===== config.mk =====
export PLATFORM = ihp-sg13g2
export DESIGN_NAME = mem_port_arbiter
export DESIGN_NICKNAME = d
export VERILOG_FILES = /design/src/rtl/cpu_pkg.sv /design/src/rtl/mem_port_arbiter_wait_counter.sv /design/src/rtl/mem_port_arbiter.sv
export SDC_FILE = /design/constraint.sdc
export NUM_CORES = 1
export LEC_CHECK = 0
export BUFFER_PORTS_ARGS = -buffer_cell sg13g2_buf_2
export CORE_UTILIZATION = 35
export DETAILED_ROUTE_END_ITERATION = 12
export HOLD_SLACK_MARGIN = 0.03
export PLACE_DENSITY = 0.63
export RECOVER_POWER = 100
export SLEW_MARGIN = 30
export SYNTH_ARGS = -nofsm -noshare
export SYNTH_HDL_FRONTEND = slang
export SYNTH_SLANG_ARGS = --single-unit

===== constraint.sdc =====
create_clock -name clk -period 1.9 [get_ports clk]
set_clock_uncertainty 0.05 [all_clocks]
set_input_delay 0.19 -clock clk [delete_from_list [all_inputs] [get_ports clk]]
set_output_delay 0.19 -clock clk [all_outputs]
set_load 0.005 [all_outputs]

===== src/rtl/cpu_pkg.sv =====
// Shared CPU definitions: default datapath width plus the memory-port arbiter
// state and owner encodings.
package cpu_pkg;

  localparam int WIDTH_DEF = 32;

  typedef enum logic [1:0] {
    IDLE,
    GRANT,
    ACCESS,
    DONE
  } arbState_t;

  typedef enum logic [1:0] {
    OWN_NONE,
    OWN_FETCH,
    OWN_DATA
  } owner_t;

endpackage


===== src/rtl/mem_port_arbiter_wait_counter.sv =====
// Wait-state counter for the memory-port arbiter. It loads WAIT_CYCLES,
// counts down while the access runs, and flags the final access cycle.
module wait_counter #(
  parameter int CNT_W       = 4,
  parameter int WAIT_CYCLES = 2
) (
  input  logic clk,
  input  logic reset,
  input  logic load,
  input  logic dec,
  output logic last
);

  logic [CNT_W-1:0] count;

  always_ff @(posedge clk or negedge reset) begin
    if (!reset) begin
      count <= '0;
    end else if (load) begin
      count <= CNT_W'(WAIT_CYCLES);
    end else if (dec && (count != '0)) begin
      count <= count - CNT_W'(1);
    end
  end

  assign last = (count == CNT_W'(1));

endmodule


===== src/rtl/mem_port_arbiter.sv =====
// Shares the single memory port between the fetch and load/store requesters.
// Defining ARB_ROUND_ROBIN_EN alternates the winner on contention; otherwise data has priority.
module mem_port_arbiter
  import cpu_pkg::*;
#(
  parameter int WIDTH       = WIDTH_DEF,
  parameter int WAIT_CYCLES = 2,
  parameter int CNT_W       = 4
) (
  input  logic             clk,
  input  logic             reset,
  input  logic             fetch_req,
  input  logic [WIDTH-1:0] fetch_addr,
  input  logic             data_req,
  input  logic             data_we,
  input  logic [WIDTH-1:0] data_addr,
  input  logic [WIDTH-1:0] data_wdata,
  input  logic [WIDTH-1:0] mem_rdata,
  output logic [WIDTH-1:0] mem_addr,
  output logic [WIDTH-1:0] mem_wdata,
  output logic             rd,
  output logic             wr,
  output logic             fetch_gnt,
  output logic             data_gnt,
  output logic             fetch_done,
  output logic             data_done,
  output logic [WIDTH-1:0] rdata,
  output logic             busy
);

  generate
    if (WAIT_CYCLES < 1 || WAIT_CYCLES > (2**CNT_W) - 1) begin : gBadWait
      $error("mem_port_arbiter: WAIT_CYCLES out of range for CNT_W");
    end
  endgenerate

  arbState_t state;
  owner_t    owner;
  logic      isStore;
  logic      cntLast;
  logic      pickData;

`ifdef ARB_ROUND_ROBIN_EN
  // High when fetch should win the next tie, i.e. data was served last.
  logic rrFavorFetch;
  assign pickData = data_req && (!fetch_req || !rrFavorFetch);
`else
  assign pickData = data_req;
`endif

  wait_counter #(
    .CNT_W      (CNT_W),
    .WAIT_CYCLES(WAIT_CYCLES)
  ) uWaitCounter (
    .clk  (clk),
    .reset(reset),
    .load (state == GRANT),
    .dec  (state == ACCESS),
    .last (cntLast)
  );

  always_ff @(posedge clk or negedge reset) begin
    if (!reset) begin
      state      <= IDLE;
      owner      <= OWN_NONE;
      isStore    <= 1'b0;
      mem_addr   <= '0;
      mem_wdata  <= '0;
      rdata      <= '0;
      rd         <= 1'b0;
      wr         <= 1'b0;
      fetch_gnt  <= 1'b0;
      data_gnt   <= 1'b0;
      fetch_done <= 1'b0;
      data_done  <= 1'b0;
      busy       <= 1'b0;
`ifdef ARB_ROUND_ROBIN_EN
      rrFavorFetch <= 1'b1;
`endif
    end else begin
      fetch_gnt  <= 1'b0;
      data_gnt   <= 1'b0;
      fetch_done <= 1'b0;
      data_done  <= 1'b0;
      case (state)
        IDLE: begin
          if (fetch_req || data_req) begin
            state    <= GRANT;
            busy     <= 1'b1;
            owner    <= pickData ? OWN_DATA : OWN_FETCH;
            isStore  <= pickData && data_we;
            mem_addr <= pickData ? data_addr : fetch_addr;
            if (pickData) mem_wdata <= data_wdata;
            data_gnt  <= pickData;
            fetch_gnt <= !pickData;
          end
        end
        GRANT: begin
          state <= ACCESS;
          rd    <= !isStore;
          wr    <= isStore;
        end
        ACCESS: begin
          if (cntLast) begin
            state <= DONE;
            rd    <= 1'b0;
            wr    <= 1'b0;
            if (!isStore) rdata <= mem_rdata;
            fetch_done <= (owner == OWN_FETCH);
            data_done  <= (owner == OWN_DATA);
          end
        end
        DONE: begin
          state <= IDLE;
          busy  <= 1'b0;
          owner <= OWN_NONE;
`ifdef ARB_ROUND_ROBIN_EN
          rrFavorFetch <= (owner == OWN_DATA);
`endif
        end
        default: state <= IDLE;
      endcase
    end
  end

endmodule


# Word level (Yosys, flattened, before mapping)
# Index checks and enable logic that the tools add are counted.
dict set report totals {
  regBits 112
  in_bits 133
  out_inout_bits 103
  wordCells 62
}
dict set report classes {
  addsub 1
  n_eq_ne 8
  n_mux 22
  n_bitwise 1
  reduce_logical 16
}
# cell count
set op_table {}
lappend op_table {{32-bit two-way mux} 1}
lappend op_table {{1-bit two-way mux} 10}
lappend op_table {{2-bit two-way mux} 4}
lappend op_table {{4-bit two-way mux} 2}
lappend op_table {{2-bit one-hot mux with 4 select lines} 1}
lappend op_table {{2-bit AND reduction} 4}
lappend op_table {{2-bit equality test, second input constant} 3}
lappend op_table {{1-bit one-hot mux with 2 select lines} 3}
lappend op_table {{3-bit AND reduction} 2}
lappend op_table {{2-bit nonzero test} 3}
lappend op_table {{2-bit by 1-bit equality test with 1-bit output, second input constant} 2}
lappend op_table {{4-bit by 1-bit equality test with 1-bit output, second input constant} 1}
lappend op_table {{2-bit != test, second input constant} 2}
lappend op_table {{2-bit one-hot mux with 2 select lines} 1}
lappend op_table {{4-bit nonzero test} 1}
lappend op_table {{4-bit by 1-bit subtractor with 4-bit output, second input constant} 1}
lappend op_table {{1-bit logical AND} 2}
lappend op_table {{1-bit logical NOT} 2}
lappend op_table {{2-bit logical NOT} 1}
lappend op_table {{1-bit logical OR} 1}
lappend op_table {{1-bit NOT} 1}

# Logic depth before layout (Yosys ltp)
# Gate-level depths: netlist of run 1.
dict set report depth {
  word_depth 4
  ltp_mapped 6
  depth_no_buf 3
}

# Hierarchy
# A second synthesis of run 1 with hierarchy kept.
dict set report hier_totals {
  cells_unflattened 310
  hier_area_um2 8576.7
}
# module instances cells_each area_per_inst_um2 seq_area_each_um2
set by_module_without_submodules {}
lappend by_module_without_submodules {mem_port_arbiter 1 290 8231.9 5290.8}
lappend by_module_without_submodules {wait_counter 1 20 344.7 196.0}

# Worst setup path before layout of run 1
# No wires, ideal clock.
dict set report synth_path {
  path_kind {register to register}
  start {register state[0]}
  end {register rdata[10]}
  arrival_time_ns 1.010
  required_ns 1.728
  slack_ns 0.718
  path_stages_with_launch 6
  cell_sequence {dfrbpq_1 buf_8 nand2b_2 nor4_2 buf_8 mux2_1}
}
dict set report synth_via {
  elab_chain_cells 2
}
# item line
set synth_rtl {}
lappend synth_rtl {{from (decl)} mem_port_arbiter.sv:37} ;# arbState_t state;
lappend synth_rtl {{from (signal assigned)} mem_port_arbiter.sv:64} ;# state <= IDLE;
lappend synth_rtl {{from (signal assigned)} mem_port_arbiter.sv:88} ;# state <= GRANT;
lappend synth_rtl {{from (signal assigned)} mem_port_arbiter.sv:99} ;# state <= ACCESS;
lappend synth_rtl {{2-bit equality test} mem_port_arbiter.sv:85} ;# case (state)
lappend synth_rtl {{3-bit AND reduction (no source line)} n/a}
lappend synth_rtl {{to (signal assigned)} mem_port_arbiter.sv:108} ;# if (!isStore) rdata <= mem_rdata;
lappend synth_rtl {{to (decl)} mem_port_arbiter.sv:27} ;# output logic [WIDTH-1:0] rdata,
# Every way passes these cells.
# A chain may end at the register's enable or synchronous reset.

# Worst setup path in the final report of run 1
dict set report layout_path {
  start {register state[0]}
  end {register mem_addr[13]}
}
dict set report layout_via {
  elab_chain_cells 2
}
# item line
set layout_rtl {}
lappend layout_rtl {{2-bit logical NOT} mem_port_arbiter.sv:85}
lappend layout_rtl {{2-bit AND reduction (no source line)} n/a}
lappend layout_rtl {{to (signal assigned)} mem_port_arbiter.sv:92} ;# mem_addr <= pickData ? data_addr : fetch_addr;
lappend layout_rtl {{to (decl)} mem_port_arbiter.sv:19} ;# output logic [WIDTH-1:0] mem_addr,
# Every way passes these cells.

==> flow_summary.json, run 1 <==
{
  "outcome": "finished with violations",
  "failed_checks": "max-fanout violations",
  "number_of_buffers_added_to_fix_hold_violations_after_cts": 63,
  "synth_top_flop_cell": "dfrbpq_1",
  "critical_path_class": "register to register",
  "min_period_ns": 1.391,
  "cts_repair_resize_count": 0,
  "crit_path_max_fanout": 8,
  "fmax_ghz": 0.7187,
  "antenna_violations_before_repair": 0,
  "grt_resource_usage_total": 0.07315,
  "design.die.area_um2": 36590,
  "worstHoldPathType": "primary input to register",
  "timing.setup.tns_ns": 0,
  "fillers": 1265,
  "synthesis.area_um2": 8549,
  "synth.yosys.seq_area_share": 0.6418,
  "report.final.slew_viol_count": 0,
  "synthesis_stage_register_bit_count": 112,
  "grt_overflow": 0,
  "detail_route.drc_violations": 0,
  "antenna_left": 0,
  "cts_post_setup_buffers_inserted": 0,
  "post-route-period-util": 0.7323,
  "via_count": 3570,
  "worstMarginPinSlew_ns": 0.3799,
  "routabilityCongestion": 0.6008,
  "dp.final_hpwl_um": 15410,
  "htreeDepth": 4,
  "start_util": 0.3625,
  "final_hold_viol_count": 0,
  "totalPowerFinal_mw": 9.123,
  "finish.net_count": 797,
  "grt_first_pass_wirelength_um": 29650,
  "post_drt_via_cell_ratio": 5.393,
  "setup_violations": 0,
  "cts_tree": "done",
  "pins_over_their_fanout_limit": 1,
  "cts_root_buffer": "buf_8",
  "port_buffers": 235,
  "tritoncts_num_sinks": 112,
  "row_count": 40,
  "end_kind": "register",
  "slew_headroom": 0.8485,
  "cts.reportedPaths.clkPinSlew_ns": 0.03,
  "clock_path_buffers": 2,
  "netlist_instances": 315,
  "routed_wirelength_normalized_by_instance_count_um": 30.28,
  "insertion_delay_ns": 0.30,
  "crit_required_ns": 2.03,
  "drtIter0Drc": 165,
  "rsz0062_at_grt": "false",
  "synth_unique_cells": 24,
  "critPathArrivalTime_ns": 1.52,
  "num_io_pins": 236,
  "power.density_nw_per_um2": 732.9,
  "first_global_vias": 4097,
  "leakagePower_nw": 803.9,
  "routed_wirelength_um": 20050,
  "layout-drive-gt1-share": 0.2266,
  "syn_to_final_growth_pct": 45.59,
  "post-route-util": 0.5277,
  "core_area_um2": 23590,
  "die_h_um": 191.3,
  "syn_nets": 448,
  "worstSetupStartpointType": "register",
  "number_of_warning_messages_in_the_yosys_log": 1,
  "grt_start_max_net_pins": 17,
  "drt_pre_antenna_iters": 4,
  "irDropWorstVdd_v": 0.006587,
  "cts_buffers": 17,
  "tap-cell-count": 0,
  "die_boundary_width_um": 191.3,
  "maximum_capacitance_violations": 0,
  "antennaDiodeCount": 0,
  "syn-mean-instance-area_um2": 27.14
}
-- final timing paths --
kind | slack, ns | end | startpoint | cells past startpoint
max in group asynchronous | 1.14 | rdata[8] | reset | 3
hold reg to reg | 0.24 | uWaitCounter.count[3] | uWaitCounter.count[3] | 2
setup / recovery | 0.51 | mem_addr[13] | state[0] | 6
setup reg to reg | 0.51 | mem_addr[13] | state[0] | 6
hold / removal | 0.05 | mem_wdata[20] | data_wdata[20] | 2
min in group asynchronous | 0.15 | mem_addr[12] | reset | 1
-- cell usage in the layout (no fill, tap or decap) --
| cell type | count |
|---|---|
| nor2b_1 | 3 |
| a21o_1 | 2 |
| a22oi_1 | 1 |
| nor3_1 | 2 |
| nand2b_2 | 1 |
| nor2_1 | 6 |
| and3_1 | 1 |
| buf_1 | 151 |
| nand3b_1 | 2 |
| inv_1 | 3 |
| dlygate4sd3_1 | 65 |
| or2_1 | 3 |
| nand4_1 | 1 |
| nor4_2 | 1 |
| a21oi_1 | 1 |
| buf_16 | 16 |
| and2_1 | 1 |
| nand2b_1 | 9 |
| buf_2 | 131 |
| buf_8 | 1 |
| nand2_1 | 7 |
| nand3_1 | 5 |
| dfrbpq_1 | 112 |
| o21ai_1 | 7 |
| nor4_1 | 1 |
| mux2_1 | 129 |
-- where the power goes --
group / switching, mW / internal, mW / total (mW)
combinational: 0.866 / 1.29 / 2.16
clock: 0.640 / 1.26 / 1.90
sequential: 0.356 / 4.71 / 5.06
-- flip-flops by register name, indices dropped and copies added, names as in the netlist --
| name | count |
|---|---|
| mem_addr | 32 |
| mem_wdata | 32 |
| rdata | 32 |
| uWaitCounter.count | 4 |
| owner | 2 |
| state | 2 |
| busy | 1 |
| data_done | 1 |
| data_gnt | 1 |
| fetch_done | 1 |
| fetch_gnt | 1 |
| isStore | 1 |
| rd | 1 |
| wr | 1 |
-- synth_stat cells (all sizes together) (3+ instances only) --
cell type / n / area, µm²
buf: 17 / 197.8
dfrbpq: 112 / 5487
inv: 3 / 16.33
mux2: 129 / 2341
nand2: 7 / 50.80
nand2b: 10 / 96.16
nand3: 5 / 45.36
nor2: 6 / 43.55
nor2b: 3 / 27.22
o21ai: 7 / 63.50
or2: 3 / 27.22
-- critical path, cell delays in order, from the launching register on --
cell and delay (ns):
dfrbpq_1 0.18, buf_1 0.14, nor2_1 0.13, nor2b_1 0.14, buf_1 0.18, buf_1 0.25
mux2_1 0.21
-- cell families after synthesis --
family / count (synthesis) / synth area share
buf+inv: 20 / 0.02504
simple gates: 43 / 0.04669
flops: 112 / 0.6418
compound gates: 11 / 0.01273
mux: 129 / 0.2738
-- metal layers --
metal,routed length (µm),global-route usage,vias up
Metal1,-,-,1902
Metal2,10810,0.1805,1644
Metal3,9089,0.1184,24
Metal4,141,0,0
Metal5,0,0,-
-- cell type report --
| cell class | instances | area [µm²] | area share |
|---|---|---|---|
| Sequential cell | 112 | 5487 | 0.4408 |
| Timing Repair Buffer | 347 | 3346 | 0.2688 |
| Multi-Input combinational cell | 183 | 2849 | 0.2289 |
| Clock buffer | 17 | 749.3 | 0.06020 |
| Inverter | 3 | 16.33 | 0.001312 |
-- per-stage QoR --
step | std cells | hold WS (ns) | setup WS (ns) | area, µm²
6_report | 662 | 0.04896 | 0.5086 | 12450
5_1_grt | 662 | 0.03131 | 0.3642 | 12450
4_1_cts | 660 | 0.03156 | 0.5191 | 12600
3_5_place_dp | 580 | 0.2316 | 0.5081 | 10830
3_3_place_gp | 580 | 0.2306 | 0.5501 | 10830
2_1_floorplan | 315 | 0.2071 | 0.7184 | 8549
(Power assumes the default switching activity.)
==> inputs of run 2 (changes only) <==
==> constraint.sdc (replaced) <==
create_clock -name clk -period 1.3 [get_ports clk]
set_clock_uncertainty 0.05 [all_clocks]
set_input_delay 0.13 -clock clk [delete_from_list [all_inputs] [get_ports clk]]
set_output_delay 0.13 -clock clk [all_outputs]
set_load 0.005 [all_outputs]
==> run 2 against run 1 <==
Net effect: the flow still finishes with violations (max-fanout violations); count of clock-buffer cells in the layout stayed put; worst setup slack worse by 0.36 ns; sequential share of layout area is 0.41 points lower; flip-flop and latch count stayed put; critical path type unchanged.
==> flow_summary.json, run 2 (synthesis results as in run 1) <==
{
  "report.final.slew_viol_count": 0,
  "worstSetupStartpointType": "register",
  "core_area_um2": 23590,
  "dpl.cell_count": 583,
  "row_count": 40,
  "end_kind": "register",
  "post-route-period-util": 0.8850,
  "cts_root_buffer": "buf_8",
  "setup_violations": 0,
  "layout-drive-gt1-share": 0.2429,
  "first_global_vias": 4149,
  "insertion_delay_ns": 0.30,
  "die_boundary_width_um": 191.3,
  "clock_path_buffers": 2,
  "cts.reportedPaths.clkPinSlew_ns": 0.03,
  "design.die.area_um2": 36590,
  "routed_wirelength_normalized_by_instance_count_um": 30.18,
  "finish.net_count": 802,
  "cts_repair_resize_count": 0,
  "pins_over_their_fanout_limit": 1,
  "failed_checks": "max-fanout violations",
  "antenna_left": 0,
  "drt_pre_antenna_iters": 4,
  "via_count": 3595,
  "final_hold_viol_count": 0,
  "placed_area_um2": 10930,
  "post_layout_cell_count": 667,
  "worstMarginPinSlew_ns": 0.3181,
  "detail_route.drc_violations": 0,
  "maximum_capacitance_violations": 0,
  "fmax_ghz": 0.8691,
  "crit_path_max_fanout": 8,
  "grt_resource_usage_total": 0.07349,
  "cts_buffers": 17,
  "slew_headroom": 0.8731,
  "dp.final_hpwl_um": 15700,
  "outcome": "finished with violations",
  "rsz0062_at_grt": "false",
  "area_of_all_placed_cells_without_fillers_um2": 12560,
  "critPathArrivalTime_ns": 1.28,
  "start_util": 0.3625,
  "min_period_ns": 1.151,
  "tap-cell-count": 0,
  "setup.reg_to_reg.worst_slack_ns": 0.15,
  "power.density_nw_per_um2": 1066,
  "syn_to_final_growth_pct": 46.94,
  "cts_post_setup_buffers_inserted": 0,
  "layout.cells.most_common": "buf_1",
  "grt_start_max_net_pins": 17,
  "totalPowerFinal_mw": 13.40,
  "port_buffers": 235,
  "die_h_um": 191.3,
  "routed_wirelength_um": 20130,
  "number_of_buffers_added_to_fix_hold_violations_after_cts": 67,
  "critical_path_class": "register to register",
  "leakagePower_nw": 794.3,
  "grt_first_pass_wirelength_um": 30200,
  "timing.setup.tns_ns": 0,
  "routabilityCongestion": 0.6064,
  "layout_common_cells": "buf_1 (142), buf_2 (139), mux2_1 (129)",
  "worstHoldPathType": "primary input to register",
  "num_io_pins": 236,
  "tritoncts_num_sinks": 112,
  "biggest_regs": "mem_addr x32, mem_wdata x32, rdata x32",
  "crit_required_ns": 1.43,
  "grt_overflow": 0,
  "post_drt_via_cell_ratio": 5.390,
  "antennaDiodeCount": 0,
  "htreeDepth": 4,
  "cts_tree": "done",
  "drtIter0Drc": 120,
  "irDropWorstVdd_v": 0.04480,
  "antenna_violations_before_repair": 0
}
## run 2: cell count changes in the layout (fill, tap and decap cells not counted)
| cell | delta |
|---|---|
| dlygate4sd3_1 | +2 |
| buf_1 | -9 |
| buf_4 | +2 |
| buf_2 | +8 |
| buf_8 | +2 |
## run 2: worst paths after layout
check | from | end | depth (start not counted)
setup reg to reg | uWaitCounter.count[1] | rdata[26] | 5
setup / recovery | uWaitCounter.count[1] | rdata[26] | 5
min in group asynchronous | reset | mem_addr[25] | 2
max in group asynchronous | reset | rdata[4] | 5
hold / removal | data_addr[16] | mem_addr[16] | 3
hold reg to reg | uWaitCounter.count[3] | uWaitCounter.count[3] | 2
## run 2: per-stage QoR
stage | utilization | hold WS (ns) | setup slack, ns
global placement | 0.4632 | 0.2286 | 0.1749
detailed placement | 0.4635 | 0.2303 | 0.1410
CTS | 0.5416 | 0.04783 | 0.1419
finish | 0.5326 | 0.06176 | 0.1494
floorplan | - | 0.1770 | 0.1184
global route | 0.5326 | 0.04494 | 0.04879
## run 2: worst max-delay path: stages (launching register included)
cell and delay, ns:
dfrbpq_1 0.20, nand2b_1 0.14, nor4_2 0.17, buf_8 0.13
buf_2 0.14, mux2_1 0.19
## run 2: area by class of cell
cell class                      count  area [µm²]
Fill cell                        1273       11020
Sequential cell                   112        5487
Timing Repair Buffer              352        3462
Multi-Input combinational cell    183        2849
Clock buffer                       17       749.3
Inverter                            3       16.33
## run 2: routing by layer
metal	global-route usage	vias to the layer above	wire (µm)
Metal3	0.1204	32	9182
Metal1	-	1921	-
Metal5	0	-	10
Metal2	0.1789	1640	10770
Metal4	0.0004861	2	169
## run 2: power by group
group          internal, mW  switching (mW)
sequential             6.88           0.528
clock                  1.84           0.917
combinational          1.95            1.29
total                  10.7            2.73
==> inputs of run 3 (changes only) <==
--- a/config.mk
+++ b/config.mk
@@ -9,6 +9,7 @@
 export CORE_UTILIZATION = 35
 export DETAILED_ROUTE_END_ITERATION = 12
 export HOLD_SLACK_MARGIN = 0.03
+export MAX_ROUTING_LAYER = Metal4
 export PLACE_DENSITY = 0.63
 export RECOVER_POWER = 100
 export SLEW_MARGIN = 30
==> run 3 against run 2 <==
Net effect: the flow still finishes with violations (max-fanout violations); critical path depth did not move; design area about the same; utilization about the same; flip-flop and latch count unchanged; wire length barely moved; non-clock buffer count unchanged; count of clock-buffer cells in the layout unchanged; via count grew 0.22%; fmax is 0.17% lower; critical path type unchanged; largest power group unchanged; highest routed layer is now Metal4.
==> flow_summary.json, run 3 (synthesis results as in run 1) <==
{
  "cts_tree": "done",
  "power.density_nw_per_um2": 1067,
  "worstMarginPinSlew_ns": 0.3194,
  "start_util": 0.3625,
  "fmax_ghz": 0.8677,
  "fillers": 1274,
  "grt_start_max_net_pins": 17,
  "totalPowerFinal_mw": 13.39,
  "drt_pre_antenna_iters": 4,
  "slew_headroom": 0.8726,
  "antenna_left": 0,
  "fin_ws_ns": 0.1475,
  "tap-cell-count": 0,
  "htreeDepth": 4,
  "antenna_violations_before_repair": 0,
  "row_count": 40,
  "die_h_um": 191.3,
  "share_clk_of_total_power": 0.206,
  "power_report.internal_total_mw": 10.66,
  "sw_frac_of_total": 0.2042,
  "cts_buffers": 17,
  "via_count": 3603,
  "post_drt_via_cell_ratio": 5.402,
  "timing.setup.tns_ns": 0,
  "final_hold_viol_count": 0,
  "critPathArrivalTime_ns": 1.28,
  "irDropWorstVdd_v": 0.04504,
  "layout-drive-gt1-share": 0.2414,
  "setup_violations": 0,
  "first_global_vias": 4172,
  "final.hold.worst_slack_ns": 0.06365,
  "report.final.slew_viol_count": 0,
  "dp.final_hpwl_um": 15700,
  "cts.reportedPaths.clkPinSlew_ns": 0.03,
  "min_period_ns": 1.152,
  "antennaDiodeCount": 0,
  "post-route-util": 0.5323,
  "post-route-period-util": 0.8865,
  "pre_cts_setup_slack_ns": 0.1410,
  "power.combinational.fraction": 0.241,
  "tritoncts_num_sinks": 112,
  "layout.cells.most_common": "buf_1",
  "crit_required_ns": 1.42,
  "cts_repair_resize_count": 0,
  "end_kind": "register",
  "outcome": "finished with violations",
  "routed_wirelength_normalized_by_instance_count_um": 30.21,
  "cts_root_buffer": "buf_8",
  "failed_checks": "max-fanout violations",
  "detail_route.drc_violations": 0,
  "grt_overflow": 0,
  "worstHoldPathType": "primary input to register",
  "design.die.area_um2": 36590,
  "setup.reg_to_reg.worst_slack_ns": 0.15,
  "power_dissipated_by_switching_net_loads_mw": 2.734,
  "clock_path_buffers": 2,
  "routed_wirelength_um": 20150,
  "port_buffers": 235,
  "critical_path_class": "register to register",
  "syn_to_final_growth_pct": 46.86,
  "die_boundary_width_um": 191.3,
  "pins_over_their_fanout_limit": 1,
  "insertion_delay_ns": 0.29,
  "core_area_um2": 23590,
  "grt_first_pass_wirelength_um": 30310,
  "seq_area_um2": 5487,
  "routabilityCongestion": 0.7635,
  "num_io_pins": 236,
  "finish.net_count": 802,
  "leakagePower_nw": 794.5,
  "grt_resource_usage_total": 0.1017,
  "worstSetupStartpointType": "register",
  "crit_path_max_fanout": 8,
  "pwr-share-seq": 0.553,
  "biggest_regs": "mem_addr x32, mem_wdata x32, rdata x32",
  "drtIter0Drc": 101,
  "multi_input_gate_area_um2": 2849,
  "rsz0062_at_grt": "false",
  "layout_common_cells": "buf_1 (143), buf_2 (139), mux2_1 (129)",
  "maximum_capacitance_violations": 0
}
run 3: metal layers:
metal | up-vias | part of all wire | GRT usage | wire length (µm)
Metal2 | 1657 | 0.54 | 0.1785 | 10830
Metal1 | 1922 | - | - | -
Metal3 | 24 | 0.46 | 0.1209 | 9216
Metal5 | - | 0 | - | 0
Metal4 | 0 | 0.0053 | 0.0003646 | 106
run 3: worst paths after layout:
kind,startpoint,to,cells past startpoint
max,uWaitCounter.count[1],rdata[26],5
min,data_addr[16],mem_addr[16],3
max reg2reg,uWaitCounter.count[1],rdata[26],5
min reg2reg,uWaitCounter.count[3],uWaitCounter.count[3],2
max in group asynchronous,reset,rdata[5],5
min in group asynchronous,reset,mem_addr[25],2
run 3: cell type report:
cell class	count	share of cell area
flip-flops and latches	112	0.4370
clock buffers	17	0.05968
multi-input cells	183	0.2269
inverters	3	0.001301
repair buffers	352	0.2751
run 3: power by group through the flow:
stage | Sequential [mW] | Clock (mW) | Combinational (mW)
global placement | 7.44 | 0 | 3.39
CTS | 7.44 | 2.83 | 3.59
detailed placement | 7.46 | 0 | 3.46
global route | 7.54 | 2.93 | 3.53
finish | 7.40 | 2.76 | 3.23
floorplan | 7.39 | 0 | 1.68
run 3: what timing repair did:
item                                   CTS  global route
hold buffers                            67             0
setup buffers                            0             0
endpoints found under the hold margin   67             0
run 3: metrics by stage:
stage                     area, µm²  cells
after global placement        10920    582
after global routing          12560    667
after detailed placement      10930    583
final                         12560    667
after floorplan                8549    315
after CTS                     12780    667
run 3: critical path, stage by stage, from the launching register on:
cell      delay, ns
dfrbpq_1       0.20
nand2b_1       0.14
nor4_2         0.17
buf_8          0.13
buf_2          0.14
mux2_1         0.19
